==> src/rtl/noc_pkg.sv <==
// Shared NoC definitions: flit width, flit type codes, head-flit field layout
// and the NI transmit FSM state type.
package noc_pkg;
  localparam int FLIT_W = 35;
  localparam int PLD_W  = 32;

  localparam logic [2:0] FT_HEAD = 3'b001;
  localparam logic [2:0] FT_BODY = 3'b010;
  localparam logic [2:0] FT_TAIL = 3'b100;

  // Head payload field LSB positions; [23:0] are reserved and zero
  localparam int HD_DSTX_LSB = 30;
  localparam int HD_DSTY_LSB = 28;
  localparam int HD_SRCX_LSB = 26;
  localparam int HD_SRCY_LSB = 24;

  typedef enum logic {
    ST_IDLE = 1'b0,
    ST_SEND = 1'b1
  } tx_state_e;

  // Build the head payload from destination and source coordinates
  function automatic logic [PLD_W-1:0] head_pld(input logic [1:0] dx, input logic [1:0] dy,
                                                input logic [1:0] sx, input logic [1:0] sy);
    logic [PLD_W-1:0] p;
    p = '0;
    p[HD_DSTX_LSB +: 2] = dx;
    p[HD_DSTY_LSB +: 2] = dy;
    p[HD_SRCX_LSB +: 2] = sx;
    p[HD_SRCY_LSB +: 2] = sy;
    return p;
  endfunction
endpackage

==> src/rtl/ni_tx_credit.sv <==
// Per-VC credit counter: counts free slots in the router input buffer.
// Range 0..CREDITS; an ack arriving at full credit without a same-cycle launch
// is dropped and reported on ovf_o for one cycle.
module ni_tx_credit #(
  parameter int CREDITS = 4
) (
  input  logic clk,
  input  logic rst_n,
  input  logic launch_i,
  input  logic ack_i,
  output logic empty_o,
  output logic ovf_o
);
  localparam int CW = $clog2(CREDITS + 1);
  localparam logic [CW-1:0] CMAX = CW'(CREDITS);

  logic [CW-1:0] cnt_q, cnt_d;
  logic          full;

  assign full    = (cnt_q == CMAX);
  assign empty_o = (cnt_q == '0);

  // Next credit count; launch+ack in the same cycle cancel out
  always_comb begin
    cnt_d = cnt_q;
    ovf_o = 1'b0;
    case ({launch_i, ack_i})
      2'b10: cnt_d = cnt_q - CW'(1);
      2'b01: begin
        if (full) ovf_o = 1'b1;
        else      cnt_d = cnt_q + CW'(1);
      end
      default: cnt_d = cnt_q;
    endcase
  end

  // Credit register, full after reset
  always_ff @(posedge clk or negedge rst_n) begin
    if (!rst_n) cnt_q <= CMAX;
    else        cnt_q <= cnt_d;
  end
endmodule

==> src/rtl/ni_flit_tx.sv <==
// NI transmit side: packetizes local payload beats into head/body/tail flits
// over two credit-controlled VCs with round-robin VC choice per packet.
// Optional: define NI_TX_STATS_EN to add the PKT_CNT tail counter output.
module ni_flit_tx
  import noc_pkg::*;
#(
  parameter int CREDITS = 4
) (
  input  logic              clk,
  input  logic              RST_,
  input  logic [1:0]        MY_XPOS,
  input  logic [1:0]        MY_YPOS,
  input  logic              S_VALID,
  output logic              S_READY,
  input  logic [31:0]       S_DATA,
  input  logic              S_LAST,
  input  logic [1:0]        S_DSTX,
  input  logic [1:0]        S_DSTY,
  output logic [FLIT_W-1:0] ODATA,
  output logic              OVALID,
  output logic              OVCH,
  input  logic [1:0]        IACK,
  input  logic [1:0]        IRDY,
  input  logic [1:0]        ILCK,
  output logic              CRED_ERR
`ifdef NI_TX_STATS_EN
  ,
  output logic [15:0]       PKT_CNT
`endif
);
  tx_state_e         state_q;
  logic              vc_q, rr_q, err_q, ovalid_q, ovch_q;
  logic [FLIT_W-1:0] odata_q, flit_d;
  logic [1:0]        empty, ovf, elig, launch_v;
  logic              pick_vc, launch_vc, start, beat, launch, s_ready;

  // A VC may take a new packet only if free, unlocked and holding a credit
  assign elig     = IRDY & ~ILCK & ~empty;
  assign s_ready  = (state_q == ST_SEND) && !empty[vc_q];
  assign start    = (state_q == ST_IDLE) && S_VALID && (|elig);
  assign beat     = S_VALID && s_ready;
  assign launch   = start || beat;
  assign launch_vc = (state_q == ST_IDLE) ? pick_vc : vc_q;
  assign launch_v = {launch && launch_vc, launch && !launch_vc};

  // VC choice: the single eligible VC, or the RR pointer when both are eligible
  always_comb begin
    pick_vc = elig[1];
    if (elig == 2'b11) pick_vc = rr_q;
  end

  // Flit being launched this cycle (head carries routing info, beats carry data)
  always_comb begin
    flit_d = {S_LAST ? FT_TAIL : FT_BODY, S_DATA};
    if (state_q == ST_IDLE) flit_d = {FT_HEAD, head_pld(S_DSTX, S_DSTY, MY_XPOS, MY_YPOS)};
  end

  for (genvar v = 0; v < 2; v++) begin : g_cred
    ni_tx_credit #(.CREDITS(CREDITS)) u_cred (
      .clk      (clk),
      .rst_n    (RST_),
      .launch_i (launch_v[v]),
      .ack_i    (IACK[v]),
      .empty_o  (empty[v]),
      .ovf_o    (ovf[v])
    );
  end

  // Packet FSM, registered flit output and sticky credit error
  always_ff @(posedge clk or negedge RST_) begin
    if (!RST_) begin
      state_q  <= ST_IDLE;
      vc_q     <= 1'b0;
      rr_q     <= 1'b0;
      odata_q  <= '0;
      ovalid_q <= 1'b0;
      ovch_q   <= 1'b0;
      err_q    <= 1'b0;
    end else begin
      ovalid_q <= launch;
      err_q    <= err_q | (|ovf);
      if (launch) begin
        odata_q <= flit_d;
        ovch_q  <= launch_vc;
      end
      case (state_q)
        ST_IDLE: if (start) begin
          state_q <= ST_SEND;
          vc_q    <= pick_vc;
        end
        ST_SEND: if (beat && S_LAST) begin
          state_q <= ST_IDLE;
          rr_q    <= ~vc_q;
        end
        default: state_q <= ST_IDLE;
      endcase
    end
  end

`ifdef NI_TX_STATS_EN
  logic [15:0] pkt_cnt_q;

  // Saturating count of tails sent
  always_ff @(posedge clk or negedge RST_) begin
    if (!RST_)                                        pkt_cnt_q <= '0;
    else if (beat && S_LAST && pkt_cnt_q != 16'hFFFF) pkt_cnt_q <= pkt_cnt_q + 16'd1;
  end

  assign PKT_CNT = pkt_cnt_q;
`endif

  assign S_READY  = s_ready;
  assign ODATA    = odata_q;
  assign OVALID   = ovalid_q;
  assign OVCH     = ovch_q;
  assign CRED_ERR = err_q;
endmodule

==> config.mk <==
export PLATFORM = ihp-sg13g2
export DESIGN_NAME = ni_flit_tx
export DESIGN_NICKNAME = d
export VERILOG_FILES = /design/src/rtl/noc_pkg.sv /design/src/rtl/ni_tx_credit.sv /design/src/rtl/ni_flit_tx.sv
export SDC_FILE = /design/constraint.sdc
export NUM_CORES = 1
export LEC_CHECK = 0
export ABC_CLOCK_PERIOD_IN_PS = 4990
export BUFFER_PORTS_ARGS = -buffer_cell sg13g2_buf_4
export CORE_ASPECT_RATIO = 1.2
export CORE_MARGIN = 30
export CORE_UTILIZATION = 40
export DETAILED_ROUTE_END_ITERATION = 12
export GPL_TIMING_DRIVEN = 1
export HOLD_SLACK_MARGIN = 0.02
export PLACE_DENSITY = 0.67
export SLEW_MARGIN = 25
export SYNTH_ARGS = -nofsm -noshare
export SYNTH_HDL_FRONTEND = slang
export SYNTH_HIERARCHICAL = 1
export SYNTH_SLANG_ARGS = --single-unit
==> constraint.sdc <==
create_clock -name clk -period 4.99 [get_ports clk]
set_clock_uncertainty 0.1 [all_clocks]
set_input_delay 0.998 -clock clk [delete_from_list [all_inputs] [get_ports clk]]
set_output_delay 0.998 -clock clk [all_outputs]
set_load 0.02 [all_outputs]
==> flow_metrics.py, run 1 <==
metrics = {
    "status": {
        "status": "finished clean",
    },
    "hold_path": {
        "min_path_cells": 2,
        "hold_class": "reg2reg",
    },
    "worst_setup_path": {
        "end_kind": "register",
        "startpoint_type": "primary input",
        "cp.arrival_ns": 2.56,
        "crit_required_ns": 4.99,
        "regToRegSetupSlack_ns": 2.89,
        "setup.worst_path.class": "in2reg",
        "critPathMaxFanout": 8,
        "rr_worst_depth": 10,
    },
    "global_routing": {
        "grt_first_pass_wirelength_um": 13000,
        "grt_max_degree": 9,
        "antenna_found_initial": 0,
        "grtUsageTotal_pct": 4.84,
        "grt_pass1_vias": 1786,
        "grt_overflow": 0,
    },
    "floorplan": {
        "pin_count": 89,
        "dieArea_um2": 25400,
        "tap_cells": 0,
        "die_w_um": 151,
        "core_um2": 9550,
        "start_util_pct": 41.3,
        "rows": 28,
        "die_h_um": 169,
    },
    "clocking": {
        "htreeDepth": 3,
        "cts_buffers": 9,
        "clock-root-buffer": "buf_4",
        "cts_buffer_depth": 2,
        "clk_latency_ns": 0.22,
        "cts_tree": "done",
        "cts.clk_slew.worst_paths_ns": 0.04,
        "cts_setup_buffers": 0,
        "cts_resized": 0,
        "cts_hold_buf": 0,
        "cts_sinks": 47,
    },
    "logic_synthesis": {
        "yosysWarnings": 5,
        "syn_area_um2": 3940,
        "syn_avg_cell_area_um2": 18.9,
        "synth_nets": 258,
        "synth_top_area_share_pct": 58.4,
        "synth_cells": 208,
        "synth_seq_cells": 47,
        "ys_seq_area_share_pct": 58.4,
        "synth_top_cells_by_area": "dfrbpq_1 58%, mux2_1 9.2%, o21ai_1 6.9%",
        "synth_cell_type_count": 24,
        "yosys.area.top_type": "dfrbpq_1",
    },
    "layout": {
        "area_growth_pct": 35.0,
        "antenna_cells": 0,
        "drive_gt1_share_pct": 34.0,
        "utilization_pct": 55.7,
        "fin_cells": 315,
        "nNetsFinal": 366,
    },
    "placed_design": {
        "gp_congestion": 0.558,
        "place_inst": 305,
        "portBuffers": 88,
        "pre_cts_ws_ns": 2.18,
        "dp_hpwl_um": 7680,
    },
    "routing": {
        "vias_per_cell": 5.24,
        "drc_errors": 0,
        "antenna_left": 0,
        "vias": 1652,
        "dr.first_iter.drc_count": 90,
        "wl_per_cell_um": 28.6,
        "drt_wl_total_um": 9000,
        "drt-pass1-iter-count": 4,
    },
    "timing": {
        "fin_crit_ns": 2.55,
        "timing.hold.ws_ns": 0.203,
        "finalCritPeriodShare_pct": 51.2,
        "postLayoutSetupSlackWorst_ns": 2.44,
        "maxSlewHeadroom_pct": 83.6,
        "drv_fanout": 0,
        "hold_viol": 0,
        "worst_slew_pin_slew_ns": 0.412,
        "tns_ns": 0,
        "rsz0062_at_grt": "no",
        "setup_viol": 0,
        "fmax_mhz": 392,
        "slew_violations": 0,
    },
    "job": {
        "drv_cap": 0,
    },
    "power": {
        "leakage_nw": 305,
        "ir_drop_mv": 2.03,
        "p_per_area_nw_per_um2": 282,
    },
}
## cell usage after synthesis
library cell	count
and2_1	5
or2_2	2
or3_1	1
nand2_1	29
a22oi_1	5
mux2_1	20
nand3_1	1
nor4_1	1
inv_1	32
nand2b_1	1
nand3b_1	1
buf_1	1
dfrbpq_1	47
nor2_1	9
o21ai_1	30
buf_8	6
nor2b_1	3
xnor2_1	2
xor2_1	2
mux2_2	2
nor2b_2	4
a21o_1	2
nand2_2	1
nor3_2	1
## critical path: stages
cell	delay, ns
buf_4	0.06
nor2b_1	0.13
a22oi_1	0.10
o21ai_1	0.36
buf_1	0.26
buf_1	0.20
buf_1	0.16
buf_1	0.19
o21ai_1	0.09
## final timing paths
| kind | start | to |
|---|---|---|
| worst max register to register | g_cred[1].u_cred/cnt_q[0] | ODATA[12] |
| min in group asynchronous | RST_ | state_q |
| worst min-delay path | ODATA[13] | ODATA[13] |
| worst max-delay path | IRDY[1] | ODATA[12] |
| max in group asynchronous | RST_ | ODATA[5] |
| worst min register to register | ODATA[13] | ODATA[13] |
## power by group
group	switching, mW	total [mW]	internal (mW)
registers	0.0703	0.812	0.742
clock network	0.0774	0.145	0.0669
logic	0.260	0.543	0.283
total	0.408	1.50	1.09
## kinds of logic (layout without fill, tap and decap cells)
group           Yosys count  after routing  share of synthesized area (%)
simple gates             59             59                           12.8
buf+inv                  39            146                           8.20
flops                    47             47                           58.4
xor+xnor                  4              4                           1.47
mux                      22             22                           10.2
compound gates           37             37                           8.93
## placed cells by master, fill, tap and decap left out, drive strengths merged
| cell type | synthesis | layout |
|---|---|---|
| nand3b | 1 | 1 |
| xnor2 | 2 | 2 |
| nor2b | 7 | 7 |
| mux2 | 22 | 22 |
| or2 | 2 | 2 |
| nand2b | 1 | 1 |
| nand2 | 30 | 30 |
| o21ai | 30 | 30 |
| xor2 | 2 | 2 |
| or3 | 1 | 1 |
| a21o | 2 | 2 |
| nor4 | 1 | 1 |
| buf | 7 | 113 |
| inv | 32 | 33 |
| a22oi | 5 | 5 |
| nor2 | 9 | 9 |
| and2 | 5 | 5 |
| nor3 | 1 | 1 |
| nand3 | 1 | 1 |
| dfrbpq | 47 | 47 |
## sequential cells by signal (all words and copies together) (netlist names)
register	flops
ODATA	35
g_cred.u_cred/cnt_q	6
CRED_ERR	1
OVALID	1
OVCH	1
rr_q	1
state_q	1
vc_q	1
## per-stage QoR
stage                     cell area, µm²  total power [mW]
final                               5320              1.50
after global routing                5320              1.58
after CTS                           5320              1.52
after detailed placement            5190              1.37
after global placement              5190              1.36
after floorplan                     3940              1.14
## routing by layer
metal   vias up  track usage (%)  wire length (µm)  part of all wire, %
Metal5        -                0                 0                    0
Metal3       18             7.48              4040                   45
Metal4        0                0                48                 0.53
Metal2      712             12.4              4910                   55
Metal1      922                -                 -                    -
## layout make-up
class,instances,area (µm²)
fill,525,4230
inverter,32,174
timing repair buffer,104,1390
clock buffer,9,131
sequential,47,2300
clock inverter,1,5.44
multi-input combinational,122,1320
(Power assumes the default switching activity.)
==> run 2, diff against run 1 <==
Settings changed: ABC_CLOCK_PERIOD_IN_PS 4990 to 2100, PLACE_DENSITY 0.67 to 0.7.
Clock period 4.99 ns to 2.1 ns, I/O delays scaled along.
==> run 2 against run 1 <==
- sequential share of layout area fell by 0.12 points
- cell area rose by 0.27%
- flip-flop and latch count did not move
- register-to-register slack got worse by 2.6 ns
- die area did not move
- global-route usage barely moved
- first-iteration DRC count fell by 48%
- largest cell class unchanged
- utilization rose by 0.15 points
- hold slack barely moved
- highest routed layer unchanged
==> flow_metrics.py, run 2 (synthesis gave the netlist of run 1 again) <==
metrics = {
    "timing": {
        "worst_slew_pin_slew_ns": 0.286,
        "hold_viol": 0,
        "setup_viol": 0,
        "fmax_mhz": 546,
        "rsz0062_at_grt": "no",
        "slew_violations": 0,
        "finalCritPeriodShare_pct": 87.3,
        "tns_ns": 0,
        "timing.hold.ws_ns": 0.203,
        "maxSlewHeadroom_pct": 88.6,
        "drv_fanout": 0,
        "fin_crit_ns": 1.83,
    },
    "status": {
        "status": "finished clean",
    },
    "floorplan": {
        "start_util_pct": 41.3,
        "die_w_um": 151,
        "die_h_um": 169,
        "core_um2": 9550,
        "tap_cells": 0,
        "rows": 28,
        "dieArea_um2": 25400,
        "pin_count": 89,
    },
    "layout": {
        "fin_area_um2": 5340,
        "area_growth_pct": 35.4,
        "antenna_cells": 0,
        "drive_gt1_share_pct": 33.8,
        "final_common_cell": "buf_4",
        "mostFrequentLayoutCells": "97 x buf_4, 47 x dfrbpq_1, 33 x inv_1, 30 x o21ai_1, 29 x nand2_1",
        "fillers": 529,
        "nNetsFinal": 368,
        "largest_register_ffs": 35,
    },
    "worst_setup_path": {
        "slowest_stage": "dfrbpq_1",
        "startpoint_type": "register",
        "path_cells": "nor2_1 -> and2_1 -> mux2_2 -> nand3b_1 -> o21ai_1 -> buf_1 -> buf_1 -> buf_1 -> o21ai_1",
        "critPathMaxStageDelay_ns": 0.24,
        "crit_required_ns": 2.11,
        "rr_worst_depth": 9,
        "path_common_cell": "buf_1",
        "r2r-end": "ODATA[20]",
        "setup.worst_path.class": "reg2reg",
        "regToRegSetupSlack_ns": 0.27,
        "cp.arrival_ns": 1.84,
        "critPathMaxFanout": 8,
        "reg2reg_from": "g_cred[0].u_cred/cnt_q[0]",
        "end_kind": "register",
    },
    "placed_design": {
        "gp_congestion": 0.544,
        "dp_hpwl_um": 7680,
        "dpl_cell_area_um2": 5200,
        "portBuffers": 88,
    },
    "power": {
        "p_switching_mw": 0.970,
        "p_comb_share_pct": 35.9,
        "switching_share_pct": 27.2,
        "leakage_nw": 302,
        "p_per_area_nw_per_um2": 668,
        "pwr-share-seq_pct": 54.3,
        "internal-power_mw": 2.60,
        "clockPowerShare_pct": 9.8,
        "ir_drop_mv": 7.45,
    },
    "routing": {
        "dr.first_iter.drc_count": 47,
        "drc_errors": 0,
        "drt-pass1-iter-count": 4,
        "vias": 1675,
        "drt_wl_total_um": 9010,
        "wl_per_cell_um": 28.4,
        "vias_per_cell": 5.28,
        "antenna_left": 0,
    },
    "global_routing": {
        "grt_max_degree": 9,
        "grtUsageTotal_pct": 4.84,
        "grt_pass1_vias": 1783,
        "grt_first_pass_wirelength_um": 12900,
        "grt_overflow": 0,
        "antenna_found_initial": 0,
    },
    "clocking": {
        "clock-root-buffer": "buf_4",
        "cts_tree": "done",
        "cts_hold_buf": 0,
        "cts.clk_slew.worst_paths_ns": 0.04,
        "clk_latency_ns": 0.23,
        "htreeDepth": 3,
        "cts_setup_buffers": 0,
        "cts_buffer_depth": 2,
        "cts_resized": 0,
        "cts_sinks": 47,
        "cts_buffers": 9,
    },
    "hold_path": {
        "hold_end": "ODATA[0]",
        "hold_class": "reg2reg",
        "min_path_cells": 2,
        "hp-start": "ODATA[0]",
    },
    "job": {
        "drv_cap": 0,
    },
}
==> run 2: changes by cell type in the layout (fill, tap and decap cells not counted) <==
cell / before / now
buf_1: 16 / 18
==> run 2: through the flow <==
| step | power, mW | cells | worst slack [ns] | util (%) |
|---|---|---|---|---|
| after floorplan | 2.71 | 208 | 0.449 | - |
| after global placement | 3.24 | 307 | 0.285 | 54.4 |
| after detailed placement | 3.27 | 307 | 0.218 | 54.4 |
| after CTS | 3.62 | 317 | 0.247 | 55.9 |
| after global routing | 3.75 | 317 | 0.0966 | 55.9 |
| final | 3.57 | 317 | 0.268 | 55.9 |
==> run 2: worst max-delay path by stage <==
stage,startpoint,to,cells after the start
floorplan,IRDY[1],g_cred[0].u_cred/cnt_q[1],8
global placement,IRDY[1],ODATA[13],8
detailed placement,IRDY[1],ODATA[15],8
CTS,g_cred[0].u_cred/cnt_q[0],ODATA[20],9
global route,g_cred[0].u_cred/cnt_q[0],ODATA[20],9
finish,g_cred[0].u_cred/cnt_q[0],ODATA[20],9
==> run 2: critical path, delay by kind of cell (launching register included) <==
| kind | cells | cell delay, ns |
|---|---|---|
| compound gates | 2 | 0.18 |
| flops | 1 | 0.24 |
| mux | 1 | 0.16 |
| simple gates | 3 | 0.35 |
| buf+inv | 3 | 0.68 |
==> run 2: cell type report <==
class                   instances  area (µm²)  area share [%]
clock buffers                   9         131            2.45
repair buffers                106        1410            26.4
multi-input cells             122        1320            24.7
clock inverters                 1        5.44           0.102
flip-flops and latches         47        2300            43.1
inverters                      32         174            3.26
==> run 2: metal layers <==
layer	share of wire, %	track usage [%]	vias to the layer above	routed length [µm]
Metal5	0	0	-	0
Metal4	0.41	0	0	37
Metal3	43	7.32	11	3900
Metal2	56	12.6	735	5070
Metal1	-	-	929	-
==> run 2: power groups by stage <==
stage                     sequential, mW  clock [mW]  combinational (mW)
final                               1.94       0.348                1.28
after global routing                1.97       0.385                1.40
after CTS                           1.94       0.356                1.32
after detailed placement            1.95           0                1.31
after global placement              1.95           0                1.29
after floorplan                     2.08           0               0.631
==> run 3, diff against run 2 <==
Settings changed: ABC_AREA set to 1, PLACE_DENSITY 0.7 to 0.69.
==> run 3 against run 2 <==
- register-to-register slack better by 0.24 ns
- area after synthesis increased by 5.5%
- clock-buffer cell count did not move
- sequential share of layout area is 2.1 points lower
- cell area up 5.1%
- routed wire length up 4.8%
- critical path type unchanged
- critical endpoint is now g_cred[1].u_cred/cnt_q[2]
==> flow_metrics.py, run 3 <==
metrics = {
    "worst_setup_path": {
        "cp.arrival_ns": 1.61,
        "startpoint_type": "register",
        "end_kind": "register",
        "setup.worst_path.class": "reg2reg",
        "crit_required_ns": 2.12,
        "critPathMaxFanout": 6,
    },
    "routing": {
        "wl_per_cell_um": 25.2,
        "drt-pass1-iter-count": 4,
        "vias_per_cell": 5.03,
        "drt_wl_total_um": 9440,
        "vias": 1886,
        "drc_errors": 0,
        "antenna_left": 0,
        "dr.first_iter.drc_count": 61,
    },
    "clocking": {
        "cts_setup_buffers": 0,
        "cts_tree": "done",
        "clk_latency_ns": 0.23,
        "cts_buffers": 9,
        "cts_buffer_depth": 2,
        "cts_resized": 0,
        "cts_sinks": 47,
        "cts.clk_slew.worst_paths_ns": 0.05,
        "cts_hold_buf": 0,
        "clock-root-buffer": "buf_4",
        "htreeDepth": 3,
    },
    "logic_synthesis": {
        "synth_nets": 313,
        "synth_cell_type_count": 23,
        "syn_area_um2": 4160,
        "synth_cells": 263,
        "synth_seq_cells": 47,
        "synthTopCellsByCount": "53 x nand2_1, 47 x dfrbpq_1, 37 x o21ai_1",
        "ys_seq_area_share_pct": 55.4,
        "synth.most_common_cell": "nand2_1",
        "synth_ff_type": "dfrbpq_1",
        "synth_top_cells_by_area": "dfrbpq_1 55%, nand2_1 9.3%, o21ai_1 8.1%",
        "syn_avg_cell_area_um2": 15.8,
        "yosysWarnings": 5,
        "synth_top_area_share_pct": 55.4,
        "yosys.area.top_type": "dfrbpq_1",
    },
    "timing": {
        "fin_crit_ns": 1.59,
        "hold_viol": 0,
        "setup_viol": 0,
        "finalCritPeriodShare_pct": 75.7,
        "worst_slew_pin_slew_ns": 0.239,
        "fmax_mhz": 629,
        "drv_fanout": 0,
        "rsz0062_at_grt": "no",
        "slew_violations": 0,
        "maxSlewHeadroom_pct": 90.5,
        "tns_ns": 0,
    },
    "floorplan": {
        "pin_count": 89,
        "dieArea_um2": 26300,
        "die_h_um": 172,
        "die_w_um": 153,
        "rows": 29,
        "core_um2": 10200,
        "tap_cells": 0,
        "start_util_pct": 40.9,
    },
    "global_routing": {
        "grt_pass1_vias": 1982,
        "grt_max_degree": 9,
        "grtUsageTotal_pct": 4.92,
        "antenna_found_initial": 0,
        "grt_first_pass_wirelength_um": 13800,
        "grt_overflow": 0,
    },
    "hold_path": {
        "hold_class": "reg2reg",
    },
    "power": {
        "total_power_mw": 3.65,
        "ir_drop_mv": 9.68,
        "leakage_nw": 318,
        "p_per_area_nw_per_um2": 650,
    },
    "layout": {
        "final_common_cell": "buf_4",
        "area_growth_pct": 35.0,
        "antenna_cells": 0,
        "largest_register_ffs": 35,
        "nNetsFinal": 426,
        "mostFrequentLayoutCells": "97 x buf_4, 53 x nand2_1, 47 x dfrbpq_1, 37 x o21ai_1, 36 x inv_1",
        "drive_gt1_share_pct": 33.9,
    },
    "job": {
        "drv_cap": 0,
    },
    "placed_design": {
        "gp_congestion": 0.537,
        "dp_hpwl_um": 8020,
        "portBuffers": 88,
    },
    "status": {
        "status": "finished clean",
    },
}
run 3: cell count changes after synthesis, sizes merged, moves of 5 or more:
cell / previous run / this run
o21ai: 30 / 37
nand2: 30 / 70
nand3: 1 / 18
nand2b: 1 / 20
mux2: 22 / 0
a22oi: 5 / 0
inv: 32 / 40
run 3: metal layers:
layer | GRT usage [%] | vias up | wire (µm)
Metal1 | - | 1078 | -
Metal2 | 12.4 | 802 | 5180
Metal3 | 7.82 | 6 | 4230
Metal4 | 0 | 0 | 18
Metal5 | 0 | - | 0
run 3: logic make-up after synthesis:
kind of cell	count (synthesis)	synth area share (%)
simple gates	125	26.0
flops	47	55.4
buf+inv	49	8.77
xor+xnor	4	1.40
compound gates	38	8.42
run 3: path summary, 6_finish.rpt:
path,startpoint,endpoint,slack (ns),cells after the start
hold reg to reg,g_cred[1].u_cred/cnt_q[2],g_cred[1].u_cred/cnt_q[2],0.19,2
hold / removal,g_cred[1].u_cred/cnt_q[2],g_cred[1].u_cred/cnt_q[2],0.19,2
setup reg to reg,g_cred[0].u_cred/cnt_q[2],g_cred[1].u_cred/cnt_q[2],0.51,14
setup / recovery,g_cred[0].u_cred/cnt_q[2],g_cred[1].u_cred/cnt_q[2],0.51,14
max in group asynchronous,RST_,g_cred[1].u_cred/cnt_q[0],1.09,3
min in group asynchronous,RST_,ODATA[22],0.28,1
run 3: worst max-delay path: stages, from the launching register on:
cell and delay, ns:
dfrbpq_1 0.21, inv_1 0.07, nor3_1 0.21, inv_1 0.09
nand2_1 0.05, nand2_1 0.08, nand2_2 0.08, nand2_2 0.07
nand2_1 0.06, inv_1 0.06, nor2_2 0.11, nand2_2 0.08
nand2_2 0.06, nand3_1 0.10, nand2_2 0.05
run 3: final cells by class:
| type | count | area [µm²] |
|---|---|---|
| clock buffer | 9 | 131 |
| clock inverter | 1 | 5.44 |
| fill | 605 | 4550 |
| inverter | 40 | 238 |
| multi-input combinational | 167 | 1490 |
| sequential | 47 | 2300 |
| timing repair buffer | 111 | 1440 |
run 3: power by group:
part | switching (mW) | internal, mW
logic | 0.740 | 0.639
clock network | 0.189 | 0.159
registers | 0.154 | 1.77
total | 1.08 | 2.56
run 3: metrics by stage:
step	util (%)	std cells	hold slack (ns)	cell area, µm²	setup slack (ns)
after global routing	55.2	375	0.210	5610	0.330
after global placement	53.9	365	0.176	5470	0.521
final	55.2	375	0.192	5610	0.511
after detailed placement	53.9	365	0.181	5470	0.477
after CTS	55.2	375	0.196	5610	0.505
after floorplan	-	263	0.168	4160	0.528
